===== src/rtl/cam_frame_sched_pkg.sv =====
// Shared types and constants for the camera frame scheduler.
// Optional macro CAM_FRAME_HDR_EN adds the sync/frame-count header and 0xFF escaping.
package cam_frame_sched_pkg;

  localparam int unsigned FRAME_W_DEF = 2;
  localparam int unsigned FRAME_H_DEF = 3;
  localparam int unsigned ADDR_W      = 3;
  localparam int unsigned CNT_W       = ADDR_W + 1;
  localparam int unsigned PIX_W       = 10;

  localparam logic [7:0] CAPTURE_CMD_DEF = 8'hAA;
  localparam logic [7:0] SYNC_B0         = 8'hFF;
  localparam logic [7:0] SYNC_B1         = 8'h00;
  localparam logic [7:0] PIX_ESC         = 8'hFE;

  typedef enum logic [2:0] {
    ST_IDLE,
    ST_ARM,
    ST_WAIT_FV,
    ST_CAPTURE,
    ST_SEND
`ifdef CAM_FRAME_HDR_EN
    ,
    ST_HDR0,
    ST_HDR1,
    ST_HDR2
`endif
  } state_e;

  typedef enum logic [1:0] {
    TX_IDLE,
    TX_ADDR,
    TX_DATA,
    TX_HOLD
  } tx_state_e;

  // Direct byte load into the transmit register (header bytes).
  typedef struct packed {
    logic       valid;
    logic [7:0] data;
  } tx_load_t;

  // Pixel byte as it goes on the wire; 0xFF is reserved for sync when headers are on.
  function automatic logic [7:0] tx_pixel(input logic [7:0] b);
`ifdef CAM_FRAME_HDR_EN
    return (b == SYNC_B0) ? PIX_ESC : b;
`else
    return b;
`endif
  endfunction

endpackage


===== src/rtl/cam_frame_sched_if.sv =====
// Command, camera, frame-RAM and transmitter signals of the frame scheduler.
interface cam_frame_sched_if;
  import cam_frame_sched_pkg::*;

  logic [7:0]        cmd_data;
  logic              cmd_ready;
  logic              cam_frame_valid;
  logic              cam_line_valid;
  logic [PIX_W-1:0]  cam_data;
  logic              mem_we;
  logic [ADDR_W-1:0] mem_addr;
  logic [7:0]        mem_wdata;
  logic [7:0]        mem_rdata;
  logic [7:0]        tx_data;
  logic              tx_valid;
  logic              tx_ready;
  logic              busy;
  logic              err_short;

  modport slave (
    input  cmd_data, cmd_ready, cam_frame_valid, cam_line_valid, cam_data,
           mem_rdata, tx_ready,
    output mem_we, mem_addr, mem_wdata, tx_data, tx_valid, busy, err_short
  );

  modport master (
    output cmd_data, cmd_ready, cam_frame_valid, cam_line_valid, cam_data,
           mem_rdata, tx_ready,
    input  mem_we, mem_addr, mem_wdata, tx_data, tx_valid, busy, err_short
  );

endinterface


===== src/rtl/cam_frame_sched_tx_seq.sv =====
// Send-side sequencer: reads len bytes from frame RAM and hands them to the transmitter,
// one byte in flight; also accepts directly loaded bytes while idle.
module cam_frame_sched_tx_seq
  import cam_frame_sched_pkg::*;
(
  input  logic              clk,
  input  logic              rst_n,
  input  logic              start,
  input  logic [CNT_W-1:0]  len,
  input  tx_load_t          load,
  input  logic [7:0]        rdata,
  input  logic              tx_ready,
  output logic              tx_valid,
  output logic [7:0]        tx_data,
  output logic [ADDR_W-1:0] addr,
  output logic              done
);

  tx_state_e         state_q, state_d;
  logic [CNT_W-1:0]  len_q, len_d;
  logic [ADDR_W-1:0] addr_q, addr_d;
  logic [7:0]        data_q, data_d;
  logic              valid_q, valid_d;
  logic              done_q, done_d;
  logic              xfer;

  assign xfer     = valid_q & tx_ready;
  assign tx_valid = valid_q;
  assign tx_data  = data_q;
  assign addr     = addr_q;
  assign done     = done_q;

  always_ff @(posedge clk or negedge rst_n) begin
    if (!rst_n) begin
      state_q <= TX_IDLE;
      len_q   <= '0;
      addr_q  <= '0;
      data_q  <= '0;
      valid_q <= 1'b0;
      done_q  <= 1'b0;
    end else begin
      state_q <= state_d;
      len_q   <= len_d;
      addr_q  <= addr_d;
      data_q  <= data_d;
      valid_q <= valid_d;
      done_q  <= done_d;
    end
  end

  // Address is held through TX_ADDR; RAM data is valid and latched in TX_DATA.
  always_comb begin
    state_d = state_q;
    len_d   = len_q;
    addr_d  = addr_q;
    data_d  = data_q;
    valid_d = valid_q;
    done_d  = 1'b0;
    case (state_q)
      TX_IDLE: begin
        if (xfer) valid_d = 1'b0;
        if (load.valid) begin
          data_d  = load.data;
          valid_d = 1'b1;
        end
        if (start) begin
          addr_d  = '0;
          len_d   = len;
          state_d = TX_ADDR;
        end
      end
      TX_ADDR: state_d = TX_DATA;
      TX_DATA: begin
        data_d  = tx_pixel(rdata);
        valid_d = 1'b1;
        state_d = TX_HOLD;
      end
      TX_HOLD: begin
        if (xfer) begin
          valid_d = 1'b0;
          if (CNT_W'(addr_q) + CNT_W'(1) >= len_q) begin
            state_d = TX_IDLE;
            done_d  = 1'b1;
          end else begin
            addr_d  = addr_q + ADDR_W'(1);
            state_d = TX_ADDR;
          end
        end
      end
      default: state_d = TX_IDLE;
    endcase
  end

endmodule


===== src/rtl/cam_frame_sched.sv =====
// One-shot frame grab: command decode, capture FSM and pixel count; streaming via tx_seq.
// Define CAM_FRAME_HDR_EN for FF/00/frame-count header and 0xFF->0xFE pixel escaping.
module cam_frame_sched
  import cam_frame_sched_pkg::*;
#(
  parameter int unsigned FRAME_W     = FRAME_W_DEF,
  parameter int unsigned FRAME_H     = FRAME_H_DEF,
  parameter logic [7:0]  CAPTURE_CMD = CAPTURE_CMD_DEF
) (
  input  logic clk,
  input  logic rst_n,
  cam_frame_sched_if.slave bus
);

  localparam int unsigned      FRAME_PIX   = FRAME_W * FRAME_H;
  localparam logic [CNT_W-1:0] FRAME_PIX_N = CNT_W'(FRAME_PIX);

  state_e            state_q, state_d;
  logic [CNT_W-1:0]  n_q, n_d;
  logic              err_q, err_d;
  logic              busy_q;
  logic              seq_start;
  logic              seq_done;
  tx_load_t          seq_load;
  logic [ADDR_W-1:0] seq_addr;
  logic              we_c;
  logic [ADDR_W-1:0] addr_c;
  logic [7:0]        wdata_c;
  logic [1:0]        unused_pix_lsb;
`ifdef CAM_FRAME_HDR_EN
  logic [7:0]        fcnt_q, fcnt_d;
  logic              xfer;

  assign xfer = bus.tx_valid & bus.tx_ready;
`endif

  assign unused_pix_lsb = bus.cam_data[1:0];
  assign bus.mem_we     = we_c;
  assign bus.mem_addr   = addr_c;
  assign bus.mem_wdata  = wdata_c;
  assign bus.busy       = busy_q;
  assign bus.err_short  = err_q;

  always_ff @(posedge clk or negedge rst_n) begin
    if (!rst_n) begin
      state_q <= ST_IDLE;
      n_q     <= '0;
      err_q   <= 1'b0;
      busy_q  <= 1'b0;
`ifdef CAM_FRAME_HDR_EN
      fcnt_q  <= '0;
`endif
    end else begin
      state_q <= state_d;
      n_q     <= n_d;
      err_q   <= err_d;
      busy_q  <= (state_d != ST_IDLE);
`ifdef CAM_FRAME_HDR_EN
      fcnt_q  <= fcnt_d;
`endif
    end
  end

  // RAM write strobe is combinational with the pixel sample so no pipeline is needed.
  always_comb begin
    state_d   = state_q;
    n_d       = n_q;
    err_d     = err_q;
    seq_start = 1'b0;
    seq_load  = '0;
    we_c      = 1'b0;
    addr_c    = '0;
    wdata_c   = '0;
`ifdef CAM_FRAME_HDR_EN
    fcnt_d    = fcnt_q;
`endif
    case (state_q)
      ST_IDLE: begin
        if (bus.cmd_ready && (bus.cmd_data == CAPTURE_CMD)) begin
          state_d = ST_ARM;
          err_d   = 1'b0;
          n_d     = '0;
        end
      end
      ST_ARM: if (!bus.cam_frame_valid) state_d = ST_WAIT_FV;
      ST_WAIT_FV: if (bus.cam_frame_valid) state_d = ST_CAPTURE;
      ST_CAPTURE: begin
        if (bus.cam_frame_valid) begin
          if (bus.cam_line_valid && (n_q < FRAME_PIX_N)) begin
            we_c    = 1'b1;
            addr_c  = n_q[ADDR_W-1:0];
            wdata_c = bus.cam_data[PIX_W-1:PIX_W-8];
            n_d     = n_q + CNT_W'(1);
          end
        end else begin
          if (n_q < FRAME_PIX_N) err_d = 1'b1;
          if (n_q == '0) begin
            state_d = ST_IDLE;
          end else begin
`ifdef CAM_FRAME_HDR_EN
            state_d  = ST_HDR0;
            seq_load = '{valid: 1'b1, data: SYNC_B0};
`else
            state_d   = ST_SEND;
            seq_start = 1'b1;
`endif
          end
        end
      end
`ifdef CAM_FRAME_HDR_EN
      // Each header byte is loaded on the transfer of the previous one.
      ST_HDR0: begin
        if (xfer) begin
          state_d  = ST_HDR1;
          seq_load = '{valid: 1'b1, data: SYNC_B1};
        end
      end
      ST_HDR1: begin
        if (xfer) begin
          state_d  = ST_HDR2;
          seq_load = '{valid: 1'b1, data: fcnt_q};
          fcnt_d   = fcnt_q + 8'd1;
        end
      end
      ST_HDR2: begin
        if (xfer) begin
          state_d   = ST_SEND;
          seq_start = 1'b1;
        end
      end
`endif
      ST_SEND: begin
        addr_c = seq_addr;
        if (seq_done) state_d = ST_IDLE;
      end
      default: state_d = ST_IDLE;
    endcase
  end

  cam_frame_sched_tx_seq u_tx_seq (
    .clk      (clk),
    .rst_n    (rst_n),
    .start    (seq_start),
    .len      (n_q),
    .load     (seq_load),
    .rdata    (bus.mem_rdata),
    .tx_ready (bus.tx_ready),
    .tx_valid (bus.tx_valid),
    .tx_data  (bus.tx_data),
    .addr     (seq_addr),
    .done     (seq_done)
  );

endmodule

===== src/flat_wrapper.sv =====
// flat-port wrapper written by rule: the top's interface ports become plain ports
module cam_frame_sched_flat import cam_frame_sched_pkg::*;
#(
  parameter int unsigned FRAME_W     = FRAME_W_DEF,
  parameter int unsigned FRAME_H     = FRAME_H_DEF,
  parameter logic [7:0]  CAPTURE_CMD = CAPTURE_CMD_DEF
)
  (clk, rst_n, bus_cmd_data, bus_cmd_ready, bus_cam_frame_valid, bus_cam_line_valid, bus_cam_data, bus_mem_rdata, bus_tx_ready, bus_mem_we, bus_mem_addr, bus_mem_wdata, bus_tx_data, bus_tx_valid, bus_busy, bus_err_short);
  cam_frame_sched_if bus_i ();
  input  logic clk;
  input  logic rst_n;
  input wire logic [$bits(bus_i.cmd_data)-1:0] bus_cmd_data;
  input wire logic [$bits(bus_i.cmd_ready)-1:0] bus_cmd_ready;
  input wire logic [$bits(bus_i.cam_frame_valid)-1:0] bus_cam_frame_valid;
  input wire logic [$bits(bus_i.cam_line_valid)-1:0] bus_cam_line_valid;
  input wire logic [$bits(bus_i.cam_data)-1:0] bus_cam_data;
  input wire logic [$bits(bus_i.mem_rdata)-1:0] bus_mem_rdata;
  input wire logic [$bits(bus_i.tx_ready)-1:0] bus_tx_ready;
  output wire logic [$bits(bus_i.mem_we)-1:0] bus_mem_we;
  output wire logic [$bits(bus_i.mem_addr)-1:0] bus_mem_addr;
  output wire logic [$bits(bus_i.mem_wdata)-1:0] bus_mem_wdata;
  output wire logic [$bits(bus_i.tx_data)-1:0] bus_tx_data;
  output wire logic [$bits(bus_i.tx_valid)-1:0] bus_tx_valid;
  output wire logic [$bits(bus_i.busy)-1:0] bus_busy;
  output wire logic [$bits(bus_i.err_short)-1:0] bus_err_short;
  assign bus_i.cmd_data = bus_cmd_data;
  assign bus_i.cmd_ready = bus_cmd_ready;
  assign bus_i.cam_frame_valid = bus_cam_frame_valid;
  assign bus_i.cam_line_valid = bus_cam_line_valid;
  assign bus_i.cam_data = bus_cam_data;
  assign bus_i.mem_rdata = bus_mem_rdata;
  assign bus_i.tx_ready = bus_tx_ready;
  assign bus_mem_we = bus_i.mem_we;
  assign bus_mem_addr = bus_i.mem_addr;
  assign bus_mem_wdata = bus_i.mem_wdata;
  assign bus_tx_data = bus_i.tx_data;
  assign bus_tx_valid = bus_i.tx_valid;
  assign bus_busy = bus_i.busy;
  assign bus_err_short = bus_i.err_short;
  cam_frame_sched #(.FRAME_W(FRAME_W), .FRAME_H(FRAME_H), .CAPTURE_CMD(CAPTURE_CMD)) u_core (.clk(clk), .rst_n(rst_n), .bus(bus_i));
endmodule

===== config.mk =====
export PLATFORM = ihp-sg13g2
export DESIGN_NAME = cam_frame_sched_flat
export DESIGN_NICKNAME = d
export VERILOG_FILES = /design/src/rtl/cam_frame_sched_pkg.sv /design/src/rtl/cam_frame_sched_if.sv /design/src/rtl/cam_frame_sched_tx_seq.sv /design/src/rtl/cam_frame_sched.sv /design/src/flat_wrapper.sv
export SDC_FILE = /design/constraint.sdc
export NUM_CORES = 1
export LEC_CHECK = 0
export BUFFER_PORTS_ARGS = -buffer_cell sg13g2_buf_2
export CAP_MARGIN = 5
export CORE_MARGIN = 20
export CORE_UTILIZATION = 50
export DETAILED_ROUTE_END_ITERATION = 8
export GPL_TIMING_DRIVEN = 0
export PLACE_DENSITY = 0.88
export SYNTH_ARGS = -nofsm -noshare
export SYNTH_HDL_FRONTEND = slang
export SYNTH_SLANG_ARGS = --single-unit

===== constraint.sdc =====
create_clock -name clk -period 2.1 [get_ports clk]
set_clock_uncertainty 0.05 [all_clocks]
set_input_delay 0.105 -clock clk [delete_from_list [all_inputs] [get_ports clk]]
set_output_delay 0.105 -clock clk [all_outputs]
set_load 0.01 [all_outputs]

Word level (Yosys, flattened, before mapping)
Index checks and enable logic that the tools add are counted.
W data, S select, Z words.
{"block": "totals", "output_inout_bits": 23, "ff_bits": 28}
{"block": "classes", "eq_ne": 17, "n_lt_le_gt_ge": 2, "mux": 40, "n_reduce_logical": 16, "add_sub_neg": 3, "bitwise_logic": 1}
{"operator": "$mux W3", "n": 11}
{"operator": "$mux W8", "n": 3}
{"operator": "$pmux W3 S5", "n": 1}
{"operator": "$mux W1", "n": 14}
{"operator": "$mux W4", "n": 3}
{"operator": "$pmux W3 S2", "n": 2}
{"operator": "$reduce_and A4 Y1", "n": 3}
{"operator": "$ne A2 B1 Y1 const B", "n": 5}
{"operator": "$eq A8 B8 Y1 const B", "n": 1}
{"operator": "$ne A2 B2 Y1 const B", "n": 4}
{"operator": "$pmux W2 S4", "n": 1}
{"operator": "$pmux W4 S2", "n": 1}
{"operator": "$eq A3 B2 Y1 const B", "n": 2}
{"operator": "$reduce_and A2 Y1", "n": 3}
{"operator": "$reduce_bool A2 Y1", "n": 3}
{"operator": "$add A3 B1 Y4 const B", "n": 1}
{"operator": "$add A4 B1 Y4 const B", "n": 1}
{"operator": "$eq A2 B2 Y1 const B", "n": 2}
{"operator": "$ge A4 B4 Y1", "n": 1}
{"operator": "$logic_not A4 Y1", "n": 1}
{"operator": "$lt A4 B3 Y1 const B", "n": 1}
{"operator": "$mux W2", "n": 2}
{"operator": "$pmux W1 S2", "n": 2}
{"operator": "$add A3 B1 Y3 const B", "n": 1}
{"operator": "9 further kinds", "n": 10}

Depth between registers and ports, before layout
Gate-level depths: netlist of the first run.
{"block": "logic_depth", "depth_word": 6, "mapped_depth": 7, "mapped_depth_nobuf": 6}

Modules after synthesis
From an unflattened synthesis of the first run, not the netlist that was laid out.
{"block": "unflattened", "hier_cells": 170, "area_unflattened_um2": 2744.3}
{"module": "cam_frame_sched_tx_seq", "n_inst": 1, "cells_each": 103, "area_each_um2": 1762.8}
{"module": "cam_frame_sched", "n_inst": 1, "cells_each": 67, "area_each_um2": 981.4}

Worst setup path before layout of the first run
No wires, ideal clock.
{"block": "synth_timing", "path_type": "flip-flop to flip-flop", "startpoint": "register u_core.state_q[1]", "endpoint": "register u_core.n_q[1]", "arrival_time_ns": 0.886, "stages_incl_launch_ff": 8, "n_path_buf": 1, "setup_slack_ns": 1.041, "synth_period_minus_slack_ns": 1.059, "path_cell_list": "dfrbpq_1 nor2b_2 and2_2 and4_1 buf_8 nor2_2 o21ai_1 o21ai_1"}
{"block": "synth_via", "elab_chain_len": 3, "word_cells_on_any_way": 8}
{"item": "from (decl)", "line_no": "cam_frame_sched.sv:18", "source": "state_e state_q, state_d;"}
{"item": "from (signal assigned)", "line_no": "cam_frame_sched.sv:54", "source": "state_q <= state_d;"}
{"item": "$eq A3 B2 Y1 / $logic_not A3 Y1 (equally long branches)", "line_no": "cam_frame_sched.sv:77", "source": "case (state_q)"}
{"item": "$ne A2 B1 Y1 (no source line), or another cell as far along"}
{"item": "$reduce_and A4 Y1 (no source line)"}
{"item": "to (signal assigned)", "line_no": "cam_frame_sched.sv:55", "source": "n_q <= n_d;"}
{"item": "to (decl)", "line_no": "cam_frame_sched.sv:19", "source": "logic [CNT_W-1:0] n_q, n_d;"}
Several ways; a longest one is shown, not always the timed one.
A chain may end at the register's enable or synchronous reset.

Worst setup path after layout of the first run
{"block": "layout_timing", "startpoint": "register u_core.state_q[1]", "endpoint": "output bus_mem_wdata[0]"}
{"block": "layout_via", "elab_chain_len": 2}
{"item": "$eq A3 B2 Y1", "line_no": "cam_frame_sched.sv:77"}
{"item": "$mux W8", "line_no": "cam_frame_sched.sv:77"}
{"item": "to (decl)", "line_no": "flat_wrapper.sv:21", "source": "output wire logic [$bits(bus_i.mem_wdata)-1:0] bus_mem_wdata;"}
No other way between the ends.

==> results of run 1 <==
-- worst max-delay path: cells and delay by family (launching register included) --
| kind | cells | cell delay (ns) |
|---|---|---|
| buf+inv | 4 | 0.37 |
| flops | 1 | 0.23 |
| simple gates | 4 | 0.59 |
-- state kept, by name (all words and copies together), names as in the netlist --
| signal | cells |
|---|---|
| u_core.u_tx_seq.tx_data | 8 |
| u_core.n_q | 4 |
| u_core.u_tx_seq.len_q | 4 |
| u_core.state_q | 3 |
| u_core.u_tx_seq.addr | 3 |
| u_core.u_tx_seq.state_q | 2 |
| u_core.bus.busy | 1 |
| u_core.bus.err_short | 1 |
| u_core.u_tx_seq.done | 1 |
| u_core.u_tx_seq.tx_valid | 1 |
-- logic make-up (layout without fill, tap and decap cells) --
| kind of cell | Yosys count | after routing | share of synthesized area |
|---|---|---|---|
| xor+xnor | 1 | 1 | 0.00522 |
| mux | 13 | 13 | 0.0854 |
| compound gates | 33 | 33 | 0.121 |
| flops | 28 | 28 | 0.493 |
| buf+inv | 16 | 83 | 0.0652 |
| simple gates | 67 | 67 | 0.230 |
-- through the flow --
stage / worst slack (ns) / instances
after floorplan: 1.04 / 158
after global placement: 0.943 / 210
after detailed placement: 0.767 / 220
after CTS: 0.540 / 225
after global routing: 0.438 / 225
final: 0.554 / 225
-- final timing paths --
path	startpoint	to	slack, ns	cells past startpoint
max in group asynchronous	rst_n	u_core.u_tx_seq.tx_data[4]	1.45	3
setup / recovery	u_core.state_q[1]	bus_mem_wdata[0]	0.55	8
hold / removal	bus_mem_rdata[3]	u_core.u_tx_seq.tx_data[3]	0.05	2
setup reg to reg	u_core.u_tx_seq.addr[0]	u_core.u_tx_seq.addr[2]	0.79	8
hold reg to reg	u_core.bus.err_short	u_core.bus.err_short	0.25	2
min in group asynchronous	rst_n	u_core.bus.busy	0.23	2
-- layer usage --
metal | up-vias | GRT usage | wire length (um)
Metal2 | 568 | 0.153 | 3050
Metal3 | 17 | 0.0835 | 2090
Metal1 | 705 | - | -
Metal4 | 0 | 0 | 73
Metal5 | - | 0 | 0
-- report_power, final --
part / switching, mW / internal [mW]
clock network: 0.101 / 0.0880
logic: 0.299 / 0.354
registers: 0.0905 / 0.972
-- area by class of cell --
type                    instances  area share
plain buffers                   7      0.0390
multi-input cells             114       0.362
clock buffers                   5      0.0213
inverters                       9      0.0144
flip-flops and latches         28       0.403
repair buffers                 62       0.160
-- placed cells by master, fill, tap and decap left out, types with 2 or more instances in the layout --
master,count
a21o_1,4
nor2_2,2
nor2b_2,2
and2_1,10
or2_1,2
nand2b_1,7
buf_2,52
nand3_1,8
nor4_1,2
nand3b_1,4
buf_1,12
mux2_1,12
buf_8,5
nor2b_1,2
nand2_1,10
or3_1,2
and3_1,3
dfrbpq_1,28
inv_1,9
nor2_1,7
a22oi_1,4
a21oi_1,12
buf_4,5
o21ai_1,10
-- Yosys cell counts, drive strengths merged, types with 2 or more instances --
| library cell | number |
|---|---|
| a21o | 5 |
| a21oi | 13 |
| a22oi | 4 |
| and2 | 11 |
| and3 | 3 |
| buf | 7 |
| dfrbpq | 28 |
| inv | 9 |
| mux2 | 13 |
| nand2 | 11 |
| nand2b | 7 |
| nand3 | 8 |
| nand3b | 4 |
| nor2 | 9 |
| nor2b | 4 |
| nor4 | 2 |
| o21ai | 10 |
| or2 | 3 |
| or3 | 3 |
==> results.py, run 1 <==
metrics = {
    "logic_synthesis": {
        "syn_area_sq_um": 2780,
        "yosys_most_used_dff": "dfrbpq_1",
        "ys_types": 33,
        "synth_area_leader_cell": "dfrbpq_1",
        "synthesis.instances": 158,
        "yosysTopAreaCellShare": 0.493,
        "syn-num-nets": 190,
        "ys_seq_area_frac": 0.493,
        "ys_ff_latch": 28,
        "ys_warn_count": 1,
        "synth.avg_cell_area_sq_um": 17.6,
        "synth_top_cells_by_area": "dfrbpq_1, mux2_1, buf_8",
    },
    "clock_network": {
        "htreeDepth": 2,
        "clk_pin_slew_ns": 0.05,
        "post_cts_resized": 0,
        "cts_tree": "built",
        "numCtsBuffers": 5,
        "clock_latency_ns": 0.19,
        "cts.path.max_buffers": 2,
        "hold_buffers": 0,
        "cts_setup_buffers": 0,
        "root_buffer": "buf_4",
        "clock-sinks": 28,
    },
    "timing": {
        "hold_viol_final": 0,
        "slew-limit-headroom": 0.915,
        "period_needed_ns": 1.55,
        "tightest_slew_ns": 0.213,
        "finalMaxSlewViolations": 0,
        "post-route-period-util": 0.736,
        "rsz0062_at_grt": "false",
        "setup_viol": 0,
        "max_freq_mhz": 647,
        "fin_tns_setup_ns": 0,
        "drv_fanout": 0,
        "hold_ws_ns": 0.0508,
    },
    "global_routing": {
        "grt.total_usage": 0.0569,
        "grt_pass1_wl_mm": 8.11,
        "antenna_found_initial": 0,
        "grt-ovfl-total": 0,
        "grt_max_degree": 9,
        "grt_pass1_vias": 1287,
    },
    "floorplan": {
        "placementRows": 19,
        "core-area_sq_um": 5340,
        "start_util": 0.521,
        "die_h_um": 115,
        "taps": 0,
        "die_area_sq_um": 13100,
        "io_pins": 55,
        "die_w_um": 115,
    },
    "setup_path": {
        "worstSetupPathType": "reg -> out",
        "critPathArrivalTime_ns": 1.39,
        "slowest_delay_ns": 0.23,
        "crit_fanout": 8,
        "cp_cell_sequence": "nor2b_2, and2_2, and4_1, buf_8, buf_8, buf_1, and2_1, buf_2",
        "cp_common_cell": "buf_8",
        "worst_path_max_delay_cell": "dfrbpq_1",
        "worstPathRequired_ns": 1.95,
        "crit_path_start_kind": "flop",
        "worstSetupEndpointType": "output port",
    },
    "layout": {
        "antennaDiodeCount": 0,
        "multi_input_area_sq_um": 1230,
        "utilization": 0.636,
        "drive_gt1_frac": 0.324,
        "fin_nets": 259,
        "num-fill-cells": 279,
        "area_growth_pct": 22.2,
        "seq_area_sq_um": 1370,
        "fin_area_sq_um": 3400,
    },
    "route": {
        "routedWlPerCell_um": 23.2,
        "drt_iter0_drc": 71,
        "wirelength_mm": 5.22,
        "avgViaCountPerCell": 5.73,
        "ant_nets": 0,
        "drc": 0,
        "drtPass1Iterations": 4,
        "via_count": 1290,
    },
    "pwr": {
        "total_power_mw": 1.91,
        "p_leak_nw": 142,
        "powerDensity_nw_per_um2": 560,
        "peakVddDrop_v": 0.00607,
    },
    "min_path": {
        "holdCritPathClass": "in -> reg",
    },
    "job": {
        "max_cap_viol_count": 0,
    },
    "placement": {
        "dp.final_hpwl_mm": 4.29,
        "postPlaceCellArea_sq_um": 3330,
        "port-buffer-count": 52,
        "gp_congestion": 0.544,
    },
    "run_status": {
        "outcome": "finished clean",
    },
}
Power figures use the tool's default switching activity.
==> inputs of run 2 (changes only) <==
clock period = 1.6 ns   (was 2.1 ns; I/O delays follow)
==> results.py, run 2 (synthesized netlist as in run 1, its figures left out) <==
metrics = {
    "run_status": {
        "outcome": "finished clean",
    },
    "layout": {
        "fin_nets": 259,
        "utilization": 0.637,
        "antennaDiodeCount": 0,
        "drive_gt1_frac": 0.329,
        "final_cell_mix": "buf_2, dfrbpq_1, a21oi_1, mux2_1, buf_1",
        "area_growth_pct": 22.2,
        "mostFrequentLayoutCell": "buf_2",
        "largest_register_ff_count": 8,
    },
    "timing": {
        "fin_ws_ns": 0.130,
        "tightest_slew_ns": 0.213,
        "hold_viol_final": 0,
        "slew-limit-headroom": 0.915,
        "setup_viol": 0,
        "fin_tns_setup_ns": 0,
        "period_needed_ns": 1.47,
        "post-route-period-util": 0.918,
        "drv_fanout": 0,
        "hold_ws_ns": 0.0258,
        "rsz0062_at_grt": "false",
        "max_freq_mhz": 680,
        "finalMaxSlewViolations": 0,
    },
    "pwr": {
        "total_power_mw": 2.50,
        "peakVddDrop_v": 0.00797,
        "p_leak_nw": 142,
        "powerDensity_nw_per_um2": 735,
    },
    "clock_network": {
        "htreeDepth": 2,
        "clk_pin_slew_ns": 0.05,
        "clock_latency_ns": 0.19,
        "cts.path.max_buffers": 2,
        "post_cts_resized": 0,
        "cts_setup_buffers": 0,
        "cts_tree": "built",
        "numCtsBuffers": 5,
        "root_buffer": "buf_4",
        "clock-sinks": 28,
        "hold_buffers": 0,
    },
    "setup_path": {
        "r2r_start": "u_core.u_tx_seq.addr[0]",
        "rrSetupSlack_ns": 0.29,
        "worstPathRequired_ns": 1.47,
        "r2r_end": "u_core.u_tx_seq.addr[2]",
        "worstSetupEndpointType": "output port",
        "worstSetupPathType": "reg -> out",
        "crit_fanout": 8,
        "r2r_cells": 8,
        "critPathArrivalTime_ns": 1.34,
        "crit_path_start_kind": "flop",
    },
    "global_routing": {
        "grt-ovfl-total": 0,
        "grt_max_degree": 9,
        "grt_pass1_vias": 1287,
        "grt.total_usage": 0.0569,
        "grt_pass1_wl_mm": 8.11,
        "antenna_found_initial": 0,
    },
    "min_path": {
        "hold_depth": 2,
        "min_to": "u_core.u_tx_seq.tx_data[3]",
        "hold_start": "bus_mem_rdata[3]",
        "holdCritPathClass": "in -> reg",
    },
    "route": {
        "routedWlPerCell_um": 23.2,
        "metal2Wirelength_mm": 3.05,
        "drt_iter0_drc": 60,
        "routed.top_layer": "Metal4",
        "ant_nets": 0,
        "drc": 0,
        "via_count": 1293,
        "wl_metal4_um": 73,
        "wirelength_mm": 5.22,
        "drtPass1Iterations": 4,
        "metal3_wirelength_mm": 2.09,
        "avgViaCountPerCell": 5.75,
    },
    "placement": {
        "port-buffer-count": 52,
        "dp_slack_ns": 0.292,
        "dp.final_hpwl_mm": 4.29,
        "gp_congestion": 0.544,
    },
    "floorplan": {
        "io_pins": 55,
        "taps": 0,
        "die_h_um": 115,
        "die_area_sq_um": 13100,
        "start_util": 0.521,
        "placementRows": 19,
        "die_w_um": 115,
        "core-area_sq_um": 5340,
    },
    "job": {
        "max_cap_viol_count": 0,
    },
}
==> run 2: cell count changes in the layout (fill, tap and decap cells not counted) <==
cell,delta
buf_1,-1
buf_2,+1
==> run 2: stage by stage <==
stage	instance area, sq um	instances
floorplan	2780	158
global placement	3260	210
detailed placement	3330	220
CTS	3400	225
global route	3400	225
finish	3400	225
==> run 2: area by class of cell <==
class	count	area (sq um)
Buffer	7	132
Clock buffer	5	72.6
Fill cell	278	1940
Inverter	9	49.0
Multi-Input combinational cell	114	1230
Sequential cell	28	1370
Timing Repair Buffer	62	546
==> run 2: worst max-delay path: stages (launching register included) <==
cell      delay [ns]
dfrbpq_1        0.23
nor2b_2         0.16
and2_2          0.13
and4_1          0.18
buf_8           0.09
buf_8           0.07
buf_2           0.10
and2_1          0.10
buf_2           0.08
==> run 2: worst max path at each step <==
stage | start | end | slack [ns]
global placement | u_core.state_q[0] | u_core.u_tx_seq.len_q[0] | 0.45
detailed placement | u_core.state_q[1] | bus_mem_wdata[0] | 0.29
CTS | u_core.state_q[1] | bus_mem_wdata[0] | 0.06
global route | u_core.state_q[1] | bus_mem_wdata[0] | 0.03
floorplan | u_core.state_q[1] | u_core.n_q[1] | 0.54
finish | u_core.state_q[1] | bus_mem_wdata[0] | 0.13
==> run 2: where the power goes <==
part | switching (mW) | internal (mW)
sequential | 0.119 | 1.28
combinational | 0.393 | 0.465
clock | 0.132 | 0.115
total | 0.644 | 1.86
==> run 2: routing by layer <==
| layer | vias to the layer above | GRT usage |
|---|---|---|
| Metal2 | 570 | 0.153 |
| Metal3 | 17 | 0.0835 |
| Metal5 | - | 0 |
| Metal1 | 706 | - |
| Metal4 | 0 | 0 |
==> inputs of run 3 (changes only) <==
BUFFER_PORTS_ARGS = -buffer_cell sg13g2_buf_4   (was -buffer_cell sg13g2_buf_2)
==> results.py, run 3 (synthesized netlist as in run 1, its figures left out) <==
metrics = {
    "floorplan": {
        "io_pins": 55,
        "die_w_um": 115,
        "start_util": 0.521,
        "die_h_um": 115,
        "placementRows": 19,
        "core-area_sq_um": 5340,
        "die_area_sq_um": 13100,
        "taps": 0,
    },
    "route": {
        "wirelength_mm": 5.70,
        "wl_metal4_um": 73,
        "drtPass1Iterations": 4,
        "metal2Wirelength_mm": 3.47,
        "drc": 0,
        "metal3_wirelength_mm": 2.15,
        "routedWlPerCell_um": 25.3,
        "ant_nets": 0,
        "avgViaCountPerCell": 5.91,
        "via_count": 1329,
        "drt_iter0_drc": 82,
    },
    "setup_path": {
        "path_delay_family": "simple AND/OR/NAND/NOR gates",
        "worstSetupEndpointType": "output port",
        "slowest_delay_ns": 0.23,
        "worstSetupStartpoint": "u_core.state_q[1]",
        "worstSetupPathType": "reg -> out",
        "crit_end": "bus_mem_wdata[2]",
        "rrSetupSlack_ns": 0.26,
        "cp.depth": 8,
        "r2r_end": "u_core.u_tx_seq.addr[2]",
        "path_buf_inv": 4,
        "r2r_start": "u_core.u_tx_seq.addr[0]",
        "crit_fanout": 8,
        "crit_path_start_kind": "flop",
        "cp_common_cell": "buf_8",
        "worst_path_max_delay_cell": "dfrbpq_1",
        "worstPathRequired_ns": 1.47,
        "cp_cell_sequence": "nor2b_2, and2_2, and4_1, buf_8, buf_8, buf_2, and2_1, buf_4",
        "r2r_cells": 8,
        "critPathArrivalTime_ns": 1.37,
    },
    "timing": {
        "slew-limit-headroom": 0.913,
        "drv_fanout": 0,
        "setup_viol": 0,
        "post-route-period-util": 0.935,
        "hold_viol_final": 0,
        "tightest_slew_ns": 0.217,
        "hold_ws_ns": 0.0253,
        "rsz0062_at_grt": "false",
        "fin_tns_setup_ns": 0,
        "max_freq_mhz": 669,
        "period_needed_ns": 1.50,
        "finalMaxSlewViolations": 0,
    },
    "pwr": {
        "p_leak_nw": 133,
        "power_frac_clock": 0.097,
        "p_seq_frac": 0.537,
        "power.switching_mw": 0.681,
        "power.internal_mw": 1.93,
        "p_sw_frac": 0.260,
        "powerDensity_nw_per_um2": 710,
        "combPwrFrac": 0.366,
        "peakVddDrop_v": 0.0147,
    },
    "job": {
        "max_cap_viol_count": 0,
    },
    "clock_network": {
        "numCtsBuffers": 5,
        "hold_buffers": 0,
        "cts_setup_buffers": 0,
        "cts_tree": "built",
        "htreeDepth": 2,
        "cts.path.max_buffers": 2,
        "post_cts_resized": 0,
        "clk_pin_slew_ns": 0.05,
        "clock_latency_ns": 0.19,
        "clock-sinks": 28,
        "root_buffer": "buf_4",
    },
    "layout": {
        "final_cell_mix": "buf_4, dfrbpq_1, a21oi_1, mux2_1, buf_1",
        "antennaDiodeCount": 0,
        "fin_nets": 259,
        "drive_gt1_frac": 0.329,
        "largest_register_ff_count": 8,
        "area_growth_pct": 32.4,
        "mostFrequentLayoutCell": "buf_4",
        "num-fill-cells": 257,
    },
    "global_routing": {
        "grt_pass1_wl_mm": 9.02,
        "grt-ovfl-total": 0,
        "grt_pass1_vias": 1372,
        "grt.total_usage": 0.0628,
        "grt_max_degree": 9,
        "antenna_found_initial": 0,
    },
    "placement": {
        "dp.final_hpwl_mm": 4.74,
        "port-buffer-count": 52,
        "gp_congestion": 0.543,
    },
    "run_status": {
        "outcome": "finished clean",
    },
    "min_path": {
        "holdCritPathClass": "in -> reg",
    },
}
run 3: how the worst min path moves through the flow:
stage / from / to / slack [ns] / cells past startpoint
CTS: bus_mem_rdata[3] / u_core.u_tx_seq.tx_data[3] / 0.02 / 2
finish: bus_mem_rdata[7] / u_core.u_tx_seq.tx_data[7] / 0.03 / 2
global placement: bus_mem_rdata[1] / u_core.u_tx_seq.tx_data[1] / 0.22 / 2
detailed placement: bus_mem_rdata[7] / u_core.u_tx_seq.tx_data[7] / 0.23 / 2
floorplan: rst_n / u_core.bus.busy / 0.13 / 0
global route: bus_mem_rdata[1] / u_core.u_tx_seq.tx_data[1] / 0.01 / 2
run 3: worst register-to-register path, stage by stage (launching register included):
cell and delay, ns:
dfrbpq_1 0.19, buf_8 0.07, buf_1 0.16, and3_1 0.16, a21oi_1 0.04, a21oi_1 0.15
a21oi_2 0.13, a21o_2 0.17, a21o_1 0.12
run 3: cell type report:
class	count	area [sq um]	share of cell area
clock buffers	5	72.6	0.0197
flip-flops and latches	28	1370	0.372
repair buffers	62	829	0.225
multi-input cells	114	1230	0.334
plain buffers	7	132	0.0359
inverters	9	49.0	0.0133
run 3: stage by stage:
step	instance area (sq um)	utilization	worst slack [ns]	power, mW	std cells
after detailed placement	3610	0.676	0.259	2.37	220
after global placement	3540	0.662	0.454	2.30	210
after CTS	3680	0.689	0.0340	2.63	225
final	3690	0.690	0.104	2.62	225
after floorplan	2780	-	0.541	1.98	158
after global routing	3690	0.690	0.00848	2.74	225
run 3: power by group through the flow:
stage / logic, mW / registers, mW / clock network, mW
after floorplan: 0.570 / 1.41 / 0
after global placement: 0.895 / 1.40 / 0
after detailed placement: 0.951 / 1.41 / 0
after CTS: 0.963 / 1.40 / 0.261
after global routing: 1.04 / 1.42 / 0.283
final: 0.959 / 1.40 / 0.253
run 3: layer usage:
metal / GRT usage / part of all wire / up-vias
Metal1: - / - / 703
Metal2: 0.177 / 0.61 / 602
Metal3: 0.0860 / 0.38 / 24
Metal4: 0 / 0.013 / 0
Metal5: 0 / 0 / -
